`src/rtl/periph_bridge_pkg.sv`:
```
// rtl/periph_bridge_pkg.sv - shared state encoding and address-map constants for periph_bridge
package periph_bridge_pkg;

  typedef enum logic [2:0] {
    ST_IDLE   = 3'd0,
    ST_SETUP  = 3'd1,
    ST_ACCESS = 3'd2,
    ST_DONE   = 3'd3,
    ST_ERR    = 3'd4
  } state_e;

  // daddr bit that selects peripheral space
  localparam int PERIPH_BIT = 9;

  // lowest daddr bit of the slot index
  localparam int SLOT_LSB = 10;

  // Slot index window: wide enough for the largest legal slot count (8), so
  // any index at or beyond NPERIPH is visible to the decoder and rejected
  // instead of aliasing onto a real slot.
  localparam int SLOT_FW = 3;

  // Read data returned to the CPU on a bus error
  localparam logic [31:0] ERR_DATA = 32'hFFFF_FFFF;

endpackage

```
`src/rtl/periph_bridge_timer.sv`:
```
// rtl/periph_bridge_timer.sv - ACCESS-phase timeout counter with terminal-count output
module bridge_timer #(
  parameter int TIMEOUT = 15
) (
  input  logic clk,
  input  logic reset,
  input  logic i_clear,
  input  logic i_enable,
  output logic o_tc
);

  localparam int CW = (TIMEOUT < 2) ? 1 : $clog2(TIMEOUT + 1);

  logic [CW-1:0] r_count;

  // Count enabled cycles since the last clear; clear has priority
  always_ff @(posedge clk or posedge reset) begin
    if (reset) begin
      r_count <= '0;
    end else if (i_clear) begin
      r_count <= '0;
    end else if (i_enable) begin
      r_count <= r_count + CW'(1);
    end
  end

  // The count includes the current enabled cycle, so terminal count fires on
  // the TIMEOUT-th enabled cycle after a clear.
  assign o_tc = i_enable && (r_count == CW'(TIMEOUT - 1));

endmodule

```
`src/rtl/periph_bridge.sv`:
```
// rtl/periph_bridge.sv - CPU data port to multi-slot peripheral bus bridge with timeout
module periph_bridge
  import periph_bridge_pkg::*;
#(
  parameter int NPERIPH = 4,
  parameter int REG_AW  = 2,
  parameter int TIMEOUT = 15
) (
  input  logic                   clk,
  input  logic                   reset,
  input  logic [31:0]            daddr,
  input  logic [31:0]            dwdata,
  input  logic [3:0]             we,
  input  logic                   dre,
  input  logic [31:0]            drdata,
  output logic [31:0]            rdata,
  output logic                   stall,
  output logic                   bus_err,
  output logic [NPERIPH-1:0]     psel,
  output logic                   penable,
  output logic [REG_AW-1:0]      paddr,
  output logic [31:0]            pwdata,
  output logic [3:0]             pwe,
  input  logic [NPERIPH-1:0]     pready,
  input  logic [NPERIPH*32-1:0]  prdata
);

  state_e               r_state;
  state_e               w_next;
  logic [SLOT_FW-1:0]   r_slot;
  logic [REG_AW-1:0]    r_paddr;
  logic [31:0]          r_pwdata;
  logic [3:0]           r_pwe;
  logic [31:0]          r_rdata_q;

  logic                 w_periph;
  logic                 w_req;
  logic [SLOT_FW-1:0]   w_slot;
  logic                 w_slot_ok;
  logic [NPERIPH-1:0]   w_slot_onehot;
  logic [31:0]          w_prdata_sel;
  logic                 w_pready_sel;
  logic                 w_in_access;
  logic                 w_bus_active;
  logic                 w_timer_tc;
  logic                 w_unused_daddr;

  // Only the peripheral flag, slot index and word address matter here;
  // the rest of daddr belongs to the memory side.
  assign w_unused_daddr = ^daddr;

  assign w_periph  = daddr[PERIPH_BIT];
  assign w_req     = w_periph && ((we != 4'b0000) || dre);
  assign w_slot    = daddr[SLOT_LSB +: SLOT_FW];
  assign w_slot_ok = (int'(w_slot) < NPERIPH);

  assign w_in_access  = (r_state == ST_ACCESS);
  assign w_bus_active = (r_state == ST_SETUP) || (r_state == ST_ACCESS);

  // Decode the captured slot into a one-hot select and pick its read data
  always_comb begin
    w_slot_onehot = '0;
    w_prdata_sel  = '0;
    for (int k = 0; k < NPERIPH; k++) begin
      if (r_slot == SLOT_FW'(k)) begin
        w_slot_onehot[k] = 1'b1;
        w_prdata_sel     = prdata[k*32 +: 32];
      end
    end
  end

  // Ready from slots other than the selected one never reaches the FSM
  assign w_pready_sel = |(pready & w_slot_onehot);

  bridge_timer #(
    .TIMEOUT (TIMEOUT)
  ) u_timer (
    .clk      (clk),
    .reset    (reset),
    .i_clear  (!w_in_access),
    .i_enable (w_in_access),
    .o_tc     (w_timer_tc)
  );

  // Next-state selection; ready in the last allowed ACCESS cycle still wins
  always_comb begin
    w_next = r_state;
    case (r_state)
      ST_IDLE: begin
        if (w_req) begin
          w_next = w_slot_ok ? ST_SETUP : ST_ERR;
        end
      end
      ST_SETUP: begin
        w_next = ST_ACCESS;
      end
      ST_ACCESS: begin
        if (w_pready_sel) begin
          w_next = ST_DONE;
        end else if (w_timer_tc) begin
          w_next = ST_ERR;
        end
      end
      ST_DONE: begin
        w_next = ST_IDLE;
      end
      ST_ERR: begin
        w_next = ST_IDLE;
      end
      default: begin
        w_next = ST_IDLE;
      end
    endcase
  end

  // State register; reset abandons any transaction without an error pulse
  always_ff @(posedge clk or posedge reset) begin
    if (reset) begin
      r_state <= ST_IDLE;
    end else begin
      r_state <= w_next;
    end
  end

  // Capture the request when it is accepted in IDLE; held for the whole transfer
  always_ff @(posedge clk or posedge reset) begin
    if (reset) begin
      r_slot   <= '0;
      r_paddr  <= '0;
      r_pwdata <= '0;
      r_pwe    <= '0;
    end else if ((r_state == ST_IDLE) && w_req) begin
      r_slot   <= w_slot;
      r_paddr  <= daddr[2 +: REG_AW];
      r_pwdata <= dwdata;
      r_pwe    <= we;
    end
  end

  // Latch the selected slot's read data on completion, reads and writes alike
  always_ff @(posedge clk or posedge reset) begin
    if (reset) begin
      r_rdata_q <= '0;
    end else if (w_in_access && w_pready_sel) begin
      r_rdata_q <= w_prdata_sel;
    end
  end

  assign paddr   = r_paddr;
  assign pwdata  = r_pwdata;
  assign pwe     = r_pwe;
  assign psel    = w_bus_active ? w_slot_onehot : '0;
  assign penable = w_in_access;
  assign bus_err = (r_state == ST_ERR);
  assign stall   = ((r_state == ST_IDLE) && w_req) || w_bus_active;

  // Return path: completed data in DONE, error pattern in ERR, memory otherwise
  always_comb begin
    rdata = drdata;
    if (r_state == ST_DONE) begin
      rdata = r_rdata_q;
    end else if (r_state == ST_ERR) begin
      rdata = ERR_DATA;
    end
  end

endmodule
```
`config.mk`:
```
export PLATFORM = ihp-sg13g2
export DESIGN_NAME = periph_bridge
export DESIGN_NICKNAME = d
export VERILOG_FILES = /design/src/rtl/periph_bridge_pkg.sv /design/src/rtl/periph_bridge_timer.sv /design/src/rtl/periph_bridge.sv
export SDC_FILE = /design/constraint.sdc
export NUM_CORES = 1
export LEC_CHECK = 0
export BUFFER_PORTS_ARGS = -buffer_cell sg13g2_buf_2
export CAP_MARGIN = 40
export CORE_ASPECT_RATIO = 1.75
export CORE_MARGIN = 18
export CORE_UTILIZATION = 30
export DETAILED_ROUTE_END_ITERATION = 8
export GPL_ROUTABILITY_DRIVEN = 1
export PLACE_DENSITY = 0.53
export REMOVE_ABC_BUFFERS = 1
export SYNTH_ARGS = -nofsm -noshare
export SYNTH_HDL_FRONTEND = slang
export SYNTH_HIERARCHICAL = 1
export SYNTH_SLANG_ARGS = --single-unit
```
`constraint.sdc`:
```
create_clock -name clk -period 2.51 [get_ports clk]
set_input_delay 0.251 -clock clk [delete_from_list [all_inputs] [get_ports clk]]
set_output_delay 0.251 -clock clk [all_outputs]
set_load 0.02 [all_outputs]
```
==> results of run 1 <==
## flip-flops by register name (all words and copies together) (netlist names)
name and count:
paddr 2, pwe 4, pwdata 32, r_slot 3
r_state 3, r_rdata_q 32, u_timer/r_count 4
## where the power goes
part	switching (mW)	total [mW]	internal, mW
clock	0.418	1.37	0.952
sequential	0.217	2.75	2.53
combinational	1.28	2.41	1.13
## layout by cell type (no fill, tap or decap), types with 2 or more instances in the layout
cell type and count:
buf_1 70, dfrbpq_1 80, o21ai_1 2, nor2_1 40, nand2b_1 3, mux2_1 73, a21o_1 2, buf_2 286
nor4_1 2, buf_16 16, a21oi_1 33, nand3_1 67, xor2_1 3, nand2_1 40, inv_1 40, nand3b_1 32
nand4_1 33, nor2_2 2, nor3_1 4
## final timing paths
check / end / start / cells past startpoint
setup / recovery: rdata[13] / r_state[2] / 7
hold / removal: pwdata[3] / dwdata[3] / 2
setup reg to reg: r_rdata_q[16] / r_slot[0] / 7
hold reg to reg: pwdata[3] / pwdata[3] / 1
max in group asynchronous: r_rdata_q[16] / reset / 4
min in group asynchronous: u_timer/r_count[3] / reset / 2
## worst max-delay path: cells and delay by family (launching register included)
family / cells / cell delay, ps
and+or+nand+nor: 2 / 620
buffers and inverters: 4 / 610
DFF: 1 / 230
AOI/OAI and AO/OA: 1 / 110
## kinds of logic after synthesis
family / count (synthesis)
xor+xnor: 4
flops: 80
simple gates: 228
buf+inv: 86
mux: 74
compound gates: 38
## cell type report
class | instances | share of cell area
Clock buffer | 17 | 0.0631
Timing Repair Buffer | 356 | 0.261
Multi-Input combinational cell | 344 | 0.328
Sequential cell | 80 | 0.330
Inverter | 40 | 0.0183
## through the flow
step | hold slack [ps] | setup slack (ps) | instances
after floorplan | 287 | 480 | 464
final | 149 | 406 | 837
after global routing | 116 | 179 | 837
after detailed placement | 310 | 688 | 820
after global placement | 301 | 753 | 820
after CTS | 123 | 341 | 837
## per-layer routing
metal	vias to the layer above	track usage
Metal1	2482	-
Metal2	2198	0.187
Metal3	102	0.141
Metal4	3	0
Metal5	-	0
==> results.md, run 1 <==
* Result of the run: complete, but fails checks
* Violations in the final reports: fanout limit
* Worst relative slew slack at 0.808
* Total of buffers placed on input and output ports at around 290
* Time the final worst path needs with I/O delays and setup at between 2000 and 2500 ps
* Distinct cell type count of the synthesized netlist at 29
* Post-CTS setup repair buffer count at 0
* Post-synthesis cell count at a little over 500
* Die Area at about 0.043 mm²
* Primary flip-flop cell chosen by synthesis mapping: dfrbpq_1
* Core Rows at 59
* Kind of start point of the critical path: flip-flop
* DRT Wirelength at between 20 and 30 mm
* Final HPWL DP at between 20 and 25 mm
* Top cells by area in the synthesized netlist: dfrbpq_1 (45%), mux2_1 (15%), nand3_1 (7.1%), nand3b_1 (4.7%), nand4_1 (4.2%)
* Area fraction in compound gates after synthesis at 0.0411
* Number of global-route vias before repair at about 5200
* Highest achievable clock rate at approximately 0.48 GHz
* Final setup violation count at 0
* Part of the cycle the worst path needs at 0.838
* Simple logic cell fraction of the synthesized area at 0.246
* Initial core utilization at 0.303
* List of most frequent post-synthesis cells: dfrbpq_1 (80), mux2_1 (73), nand3_1 (67)
* Power density cells at between 500 and 600 mW/mm²
* Endpoint kind of the worst setup timing path: output pin
* Overall die height at between 200 and 300 µm
* Routed length on Metal2 at 12.4 mm
* Number of max-fanout violations in the final report at 1
* Signal arrival time at the worst endpoint at around 1900 ps
* CP max stage delay at approximately 460 ps
* Share of synthesized area occupied by flip-flops and latches at 0.455
* Reg area at roughly 0.0039 mm²
* Detailed-route via count at 4785
* Maximum clock insertion buffer count at 2
* CTS tree: done
* Fraction of final layout cells with drive strength greater than 1 at 0.369
* Cell accounting for the most synthesized area: dfrbpq_1
* Largest vdd supply drop at 8.92 mV
* Largest clock skew in the final design at around 2.6 ps
* Most frequent cell after synthesis: dfrbpq_1
* Vias/cell at around 5.7
* CP Class: reg -> out
* Number of design-rule violations left by the first detailed-router iteration at about 200
* Area of the core region at about 0.028 mm²
* TritonCTS buffer count at 17
* Final setup TNS at 0 ps
* Count of final max-slew check failures at 0
* Mean area per synthesized cell at between 15 and 20 µm²
* Portion of synthesized cell area occupied by the leading cell type at 0.455
* CTS clock-pin slew for the worst setup and hold paths at 30 ps
* Number of clock sinks at 80
* # H-tree levels at 4
* Final standard cell utilization of the core at 0.417
* Crit-path max FO at 8
* YS warnings at 4
* Fin. Hold Viols at 0
* Placer's final routability congestion estimate at ~0.63
* Sum of overflow across all layers after global routing at 0
* Layout overhead on the synthesized area at 37.9%
* First drt pass iteration count at 4
* Reg2Reg Setup Slack at 910 ps
* Tapcell Cnt at 0
* I/O pins at about 310
* Leakage power summed over all cells at ~1100 nW
* Sequence of cells on the critical path: inv_1, nand3_1, nor2b_1, buf_2, buf_1, a21oi_1, buf_2
* Post-synthesis cell area at between 0.008 and 0.009 mm²
* Wire length of the first global-routing pass at ~38 mm
* Final routed wire length divided by cell count at approximately 31 µm
* Most used cell, CP: buf_2
* CTS Root Cell: buf_8
* Post-DRT Antenna Nets at 0
* Highest signal layer in the routed design: Metal5
* Number of inserted filler cells in the final layout at around 1800
* Critical path data required time at 2260 ps
* Final #Nets at between 1000 and 1500
* MaxCap Viol Count at 0
* Measured slew at the worst slew-check pin at around 480 ps
* N_diodes at 0
* Largest net degree at the start of global routing at 17
* Hold buffers post-CTS at 0
* Initial antenna violation count at 0
* Cell with the biggest individual delay on the critical path: nor2b_1
* Total Power Consumption at 6.53 mW
* Multiplexer fraction of the synthesized cell area at 0.158
* Die outline width at around 160 µm
* Metal3 wire length at 13.3 mm
* Routed length on Metal4 at ~500 µm
* Global routing usage summed across all routing layers at 0.0812
* Area share of xor/xnor cells in the synthesized design at 0.00674
* Placement-stage cell area at ~0.011 mm²
* Dominant combinational cell family by area after synthesis: simple AND/OR/NAND/NOR gates
* Finished Cell Area at about 0.012 mm²
* Remaining design rule violation count at 0
* Worst min path class: in -> reg
* Area used by multi-input combinational logic at roughly 0.0039 mm²
* Total of cells resized after clock tree synthesis at 0
* Number of storage elements in the synthesis netlist at 80
* RSZ-0062 raised after global routing: no
* Worst-Skew Late Latency at just under 300 ps
(Power assumes the default switching activity.)
==> run 2: changes to the inputs <==
PLACE_DENSITY = 0.55   (was 0.53)
clock period = 1.83 ns   (was 2.51 ns; I/O delays follow)
==> run 2 against run 1 <==
  * The flow still finishes with violations (fanout limit)
  * Final cell count grew 2.4%
  * Clock skew grew 3.6 ps
  * Global-route usage shrank 0.097 points
  * Die area is the same
  * Count of clock-buffer cells in the layout is the same
  * Critical path type unchanged
  * Critical endpoint is now rdata[28]
  * Largest cell class unchanged
==> results.md, run 2 (synthesis results as in run 1) <==
* Number of design-rule violations left by the first detailed-router iteration at 133 (-32%)
* Highest-count cells in the layout ignoring fill and taps: buf_2 (300), dfrbpq_1 (80), mux2_1 (73)
* Combinational fraction of design power at 0.380 (+0.011)
* Metal3 wire length at 13.2 mm (-0.73%)
* Layout overhead on the synthesized area at 40.7%
* Reg area at 0.00392 mm² (unchanged)
* Signal arrival time at the worst endpoint at 1430 ps (-420 ps)
* Count of final max-slew check failures at 0 (unchanged)
* MaxCap Viol Count at 0 (unchanged)
* Initial antenna violation count at 0 (unchanged)
* I/O pins at 312 (unchanged)
* CP Class: reg -> out
* Final standard cell utilization of the core at 0.426 (+0.00835)
* Highest achievable clock rate at around 0.62 GHz
* Routed length on Metal2 at 12.5 mm (+1.1%)
* Reported net switching power at 2.65 mW (+39%)
* Finished Cell Area at 0.0121 mm² (+2.0%)
* # H-tree levels at 4 (unchanged)
* Violations in the final reports: fanout limit
* Cell type group with the largest total delay on the critical path: buffers and inverters
* Worst path depth at 8 (+1)
* DRT Wirelength at 26.0 mm (-0.59%)
* Routed length on Metal4 at 309 µm (-38%)
* Placement-stage cell area at 0.0113 mm² (+1.8%)
* Count of buffer and inverter cells on the critical path at 5 (+1)
* Highest signal layer in the routed design: Metal4
* Reg2Reg Setup Slack at 460 ps (-450 ps)
* Clock Power Share at 0.206 (-0.004)
* Number of global-route vias before repair at 5059 (-2.4%)
* Post-DRT Antenna Nets at 0 (unchanged)
* Number of max-fanout violations in the final report at 1 (unchanged)
* TritonCTS buffer count at 17 (unchanged)
* First drt pass iteration count at 4 (unchanged)
* Final HPWL DP at 22.1 mm (-0.38%)
* Commonest non-fill, non-tap cell in the layout: buf_2
* Crit Reg-Reg Startpoint: r_slot[1]
* Remaining design rule violation count at 0 (unchanged)
* Maximum clock insertion buffer count at 2 (unchanged)
* Total Power Consumption at 9.08 mW (+39%)
* Largest clock skew in the final design at 6.18 ps (+3.58 ps)
* CTS Root Cell: buf_8
* Final routed wire length divided by cell count at 30.3 µm (-2.9%)
* Fraction of final layout cells with drive strength greater than 1 at 0.384 (+0.0147)
* Internal power at 6.43 mW (+39%)
* Number of stages on the worst hold path at 2 (unchanged)
* Worst relative slew slack at 0.870 (+0.0626)
* Largest vdd supply drop at 7.23 mV (-19%)
* Number of inserted filler cells in the final layout at 1780 (+0.17%)
* Cell with the biggest individual delay on the critical path: dfrbpq_1
* Core Rows at 59 (unchanged)
* Endpoint kind of the worst setup timing path: output pin
* Leakage power summed over all cells at 1100 nW (-1.4%)
* Kind of start point of the critical path: flip-flop
* Detailed-route via count at 4650 (-2.8%)
* R2R cell count at 7 (unchanged)
* Worst-Skew Late Latency at 290 ps (about the same)
* Startpoint of the tightest hold check path: daddr[10]
* Number of clock sinks at 80 (unchanged)
* Fin. Hold Viols at 0 (unchanged)
* DP Cell Count at 836 (+2.0%)
* Crit-path max FO at 8 (unchanged)
* Wire length of the first global-routing pass at 37.3 mm (-2.9%)
* Critical register-to-register path endpoint: r_rdata_q[20]
* Overall die height at 260 µm (unchanged)
* Critical path data required time at 1650 ps (-610 ps)
* Final setup violation count at 0 (unchanged)
* Result of the run: complete, but fails checks
* N_diodes at 0 (unchanged)
* Placer's final routability congestion estimate at 0.601 (-5.0%)
* Power density cells at 749 mW/mm² (+36%)
* Largest net degree at the start of global routing at 17 (unchanged)
* Total of buffers placed on input and output ports at 285 (unchanged)
* Sum of overflow across all layers after global routing at 0 (unchanged)
* Worst min path class: in -> reg
* Share of power burned in registers at 0.414 (-0.007)
* Global routing usage summed across all routing layers at 0.0802 (-0.000972)
* Switching share of power at 0.292 (-0.000992)
* Time the final worst path needs with I/O delays and setup at 1610 ps
* RSZ-0062 raised after global routing: no
* Sequence of cells on the critical path: inv_1, nand3_1, buf_1, buf_1, buf_2, nor2_1, a21oi_1, buf_2
* Vias/cell at 5.43 (-5.1%)
* CTS tree: done
* Part of the cycle the worst path needs at 0.881
* Final #Nets at 1094 (+1.9%)
* Measured slew at the worst slew-check pin at 325 ps (-157 ps)
* Endpoint of the worst hold path: r_slot[0]
* Initial core utilization at 0.303 (unchanged)
* Die Area at 0.0427 mm² (unchanged)
* Area used by multi-input combinational logic at 0.00390 mm² (about the same)
* Area of the core region at 0.0285 mm² (unchanged)
* CP max stage delay at 220 ps (-240 ps)
* Non-filler cells in the finished layout at 857 (+2.4%)
* CTS clock-pin slew for the worst setup and hold paths at 30 ps (about the same)
* Die outline width at 164 µm (unchanged)
* Tapcell Cnt at 0 (unchanged)
==> run 2: changes by cell type in the layout (fill, tap and decap cells not counted) <==
cell | previous run | this run
buf_8 | 1 | 4
nor2b_1 | 1 | 0
nor2b_2 | 1 | 2
buf_4 | 0 | 2
buf_2 | 286 | 300
buf_1 | 70 | 71
==> run 2: power by group through the flow <==
stage | logic [mW] | clock network, mW | registers, mW
floorplan | 1.79 | 0 | 4.06
global placement | 3.46 | 0 | 3.76
detailed placement | 3.47 | 0 | 3.78
CTS | 3.48 | 1.91 | 3.77
global route | 3.76 | 1.98 | 3.82
finish | 3.45 | 1.87 | 3.75
==> run 2: worst max-delay path by stage <==
stage               start           end  slack [ps]
6_report       r_state[2]     rdata[28]         220
5_1_grt        r_state[2]     rdata[27]          20
4_1_cts        r_state[2]     rdata[15]         120
3_5_place_dp   r_state[2]     rdata[15]         180
3_3_place_gp   r_state[2]     rdata[15]         210
2_1_floorplan   r_slot[1]  r_rdata_q[0]        -200
==> run 2: final cells by class <==
type,count,area share
multi-input combinational,344,0.322
timing repair buffer,376,0.275
clock buffer,17,0.0618
sequential,80,0.323
inverter,40,0.0180
==> run 2: routing by layer <==
metal	vias up	GRT usage
Metal2	2065	0.181
Metal1	2526	-
Metal4	0	0.000621
Metal3	59	0.142
Metal5	-	0
==> run 2: stage by stage <==
step                      worst slack, ps  TNS [ps]  hold slack [ps]
after detailed placement              178         0              309
after global routing                 18.2         0             40.4
after CTS                             116         0             55.3
after floorplan                      -200     -6820              282
after global placement                214         0              309
final                                 217         0             78.8
==> run 2: repair_timing <==
action                     4_1_cts  5_1_grt
hold buffers                     0        0
resized for setup                1        1
setup buffers                    0        4
hold endpoints to repair         0        0
setup endpoints to repair       30        7
==> run 3: changes to the inputs <==
BUFFER_PORTS_ARGS = -buffer_cell sg13g2_buf_4   (was -buffer_cell sg13g2_buf_2)
==> run 3 against run 2 <==
  * The flow still finishes with violations (fanout limit)
  * Setup slack worse by 16 ps
  * Combinational power is 11% higher
  * First-iteration DRC count is 98% higher
  * Fmax is 0.97% lower
  * Register-to-register slack better by 30 ps
  * Clock power hardly changed
  * Sequential power is 1% higher
  * Via count is 1.5% higher
  * Critical path depth stayed put
  * Sequential cell count stayed put
  * Final cell count is 1.5% lower
  * Total power is 4.7% higher
  * Critical path type unchanged
  * Largest cell class is now buffers
  * Highest routed layer is now Metal5
==> results.md, run 3 (synthesis results as in run 1) <==
* Share of power burned in registers at 0.399 (-0.015)
* Signal arrival time at the worst endpoint at 1450 ps (+20 ps)
* Number of global-route vias before repair at 5102 (+0.85%)
* Largest clock skew in the final design at 3.98 ps (-2.20 ps)
* First drt pass iteration count at 4 (unchanged)
* Combinational fraction of design power at 0.404 (+0.024)
* Die Area at 0.0427 mm² (unchanged)
* Final setup TNS at 0 ps (unchanged)
* Number of max-fanout violations in the final report at 1 (unchanged)
* Sum of overflow across all layers after global routing at 0 (unchanged)
* TritonCTS buffer count at 17 (unchanged)
* Reported net switching power at 2.69 mW (+1.6%)
* Count of final max-slew check failures at 0 (unchanged)
* Worst relative slew slack at 0.829 (-0.0412)
* Part of the cycle the worst path needs at 0.890 (+0.00862)
* Fin. Hold Viols at 0 (unchanged)
* DP Cell Count at 827 (-1.1%)
* Highest achievable clock rate at 0.614 GHz (-0.97%)
* Measured slew at the worst slew-check pin at 429 ps (+103 ps)
* Post-CTS setup repair buffer count at 0 (unchanged)
* N_diodes at 0 (unchanged)
* Post-DRT Antenna Nets at 0 (unchanged)
* Crit-path max FO at 8 (unchanged)
* Initial antenna violation count at 0 (unchanged)
* Area of the core region at 0.0285 mm² (unchanged)
* Worst min path class: in -> reg
* Final #Nets at 1081 (-1.2%)
* Core Rows at 59 (unchanged)
* Highest-count cells in the layout ignoring fill and taps: buf_4 (288), dfrbpq_1 (80), mux2_1 (73)
* Wire length of the first global-routing pass at 39.0 mm (+4.6%)
* DRT Wirelength at 27.0 mm (+4.0%)
* Largest vdd supply drop at 8.46 mV (+17%)
* Total Power Consumption at 9.51 mW (+4.7%)
* Total of buffers placed on input and output ports at 285 (unchanged)
* Clock Power Share at 0.197 (-0.009)
* Final HPWL DP at 23.0 mm (+4.3%)
* Initial core utilization at 0.303 (unchanged)
* MaxCap Viol Count at 0 (unchanged)
* Final standard cell utilization of the core at 0.478 (+0.0526)
* Commonest non-fill, non-tap cell in the layout: buf_4
* Tapcell Cnt at 0 (unchanged)
* CTS Root Cell: buf_8
* CP Class: reg -> out
* Cell with the biggest individual delay on the critical path: dfrbpq_1
* CTS tree: done
* CP max stage delay at 230 ps (about the same)
* Power density cells at 698 mW/mm² (-6.8%)
* Leakage power summed over all cells at 1050 nW (-4.4%)
* Overall die height at 260 µm (unchanged)
* Detailed-route via count at 4718 (+1.5%)
* # H-tree levels at 4 (unchanged)
* Global routing usage summed across all routing layers at 0.0839 (+0.00375)
* Fraction of final layout cells with drive strength greater than 1 at 0.390 (+0.00591)
* Kind of start point of the critical path: flip-flop
* Result of the run: complete, but fails checks
* Sequence of cells on the critical path: inv_1, nand3_1, buf_1, buf_2, buf_2, nor2_1, a21oi_1, buf_4
* Time the final worst path needs with I/O delays and setup at 1630 ps (+15.8 ps)
* Non-filler cells in the finished layout at 844 (-1.5%)
* Hold buffers post-CTS at 0 (unchanged)
* Cell type group with the largest total delay on the critical path: buffers and inverters
* Maximum clock insertion buffer count at 2 (unchanged)
* Switching share of power at 0.283 (-0.00872)
* Critical path data required time at 1650 ps (about the same)
* Final routed wire length divided by cell count at 32.0 µm (+5.6%)
* Number of clock sinks at 80 (unchanged)
* Number of design-rule violations left by the first detailed-router iteration at 264 (+98%)
* Most used cell, CP: buf_2
* Internal power at 6.82 mW (+6.0%)
* RSZ-0062 raised after global routing: no
* I/O pins at 312 (unchanged)
* Final setup violation count at 0 (unchanged)
* Count of buffer and inverter cells on the critical path at 5 (unchanged)
* CTS clock-pin slew for the worst setup and hold paths at 30 ps (about the same)
* Placer's final routability congestion estimate at 0.598 (-0.63%)
* Layout overhead on the synthesized area at 58.1%
* Largest net degree at the start of global routing at 17 (unchanged)
* Violations in the final reports: fanout limit
* Worst-Skew Late Latency at 290 ps (about the same)
* Endpoint kind of the worst setup timing path: output pin
* Die outline width at 164 µm (unchanged)
* Vias/cell at 5.59 (+3.0%)
* Remaining design rule violation count at 0 (unchanged)
[run 3: cell types whose count changed in the layout (fill, tap and decap cells not counted), sizes merged]
cell  change
buf      -13
[run 3: power by group through the flow]
stage               logic [mW]  clock network, mW  registers, mW
floorplan                 1.79                  0           4.06
global placement          3.83                  0           3.79
detailed placement        3.87                  0           3.81
CTS                       3.89               1.91           3.80
global route              4.17               1.98           3.87
finish                    3.84               1.87           3.79
[run 3: layout make-up]
class / count / area [µm²]
inverter: 40 / 218
sequential: 80 / 3920
clock buffer: 17 / 749
multi-input combinational: 344 / 3910
fill: 1654 / 14900
timing repair buffer: 363 / 4830
[run 3: metal layers]
layer   track usage  wire (µm)  part of all wire
Metal2        0.195      13100              0.48
Metal4     0.000518        387             0.014
Metal5            0          7           0.00026
Metal3        0.144      13500              0.50
[run 3: path summary, 6_finish.rpt]
kind | endpoint | cells after the start | start | slack [ps]
max in group asynchronous | pwdata[25] | 4 | reset | 1100
worst min register to register | r_rdata_q[0] | 1 | r_rdata_q[0] | 320
worst min-delay path | pwdata[19] | 2 | dwdata[19] | 80
min in group asynchronous | u_timer/r_count[0] | 2 | reset | 180
worst max-delay path | rdata[13] | 8 | r_state[2] | 200
worst max register to register | r_rdata_q[27] | 6 | r_slot[0] | 490
[run 3: per-stage QoR]
stage	hold WS (ps)	setup slack (ps)	instance area (µm²)
final	82.9	201	13600
after global routing	47.9	7.36	13600
after CTS	55.5	50.5	13600
after floorplan	282	-200	8030
after global placement	307	393	12900
after detailed placement	312	370	12900
[run 3: what timing repair did]
action                                 4_1_cts  5_1_grt
setup endpoints to repair                    0       23
resized for setup                            0        4
endpoints found under the hold margin        0        0
[run 3: worst register-to-register path: cells and delay by family, from the launching register on]
kind          cells  stage delay, ps
buf+inv           2             280
mux               2             470
flops             1             260
simple gates      2             230
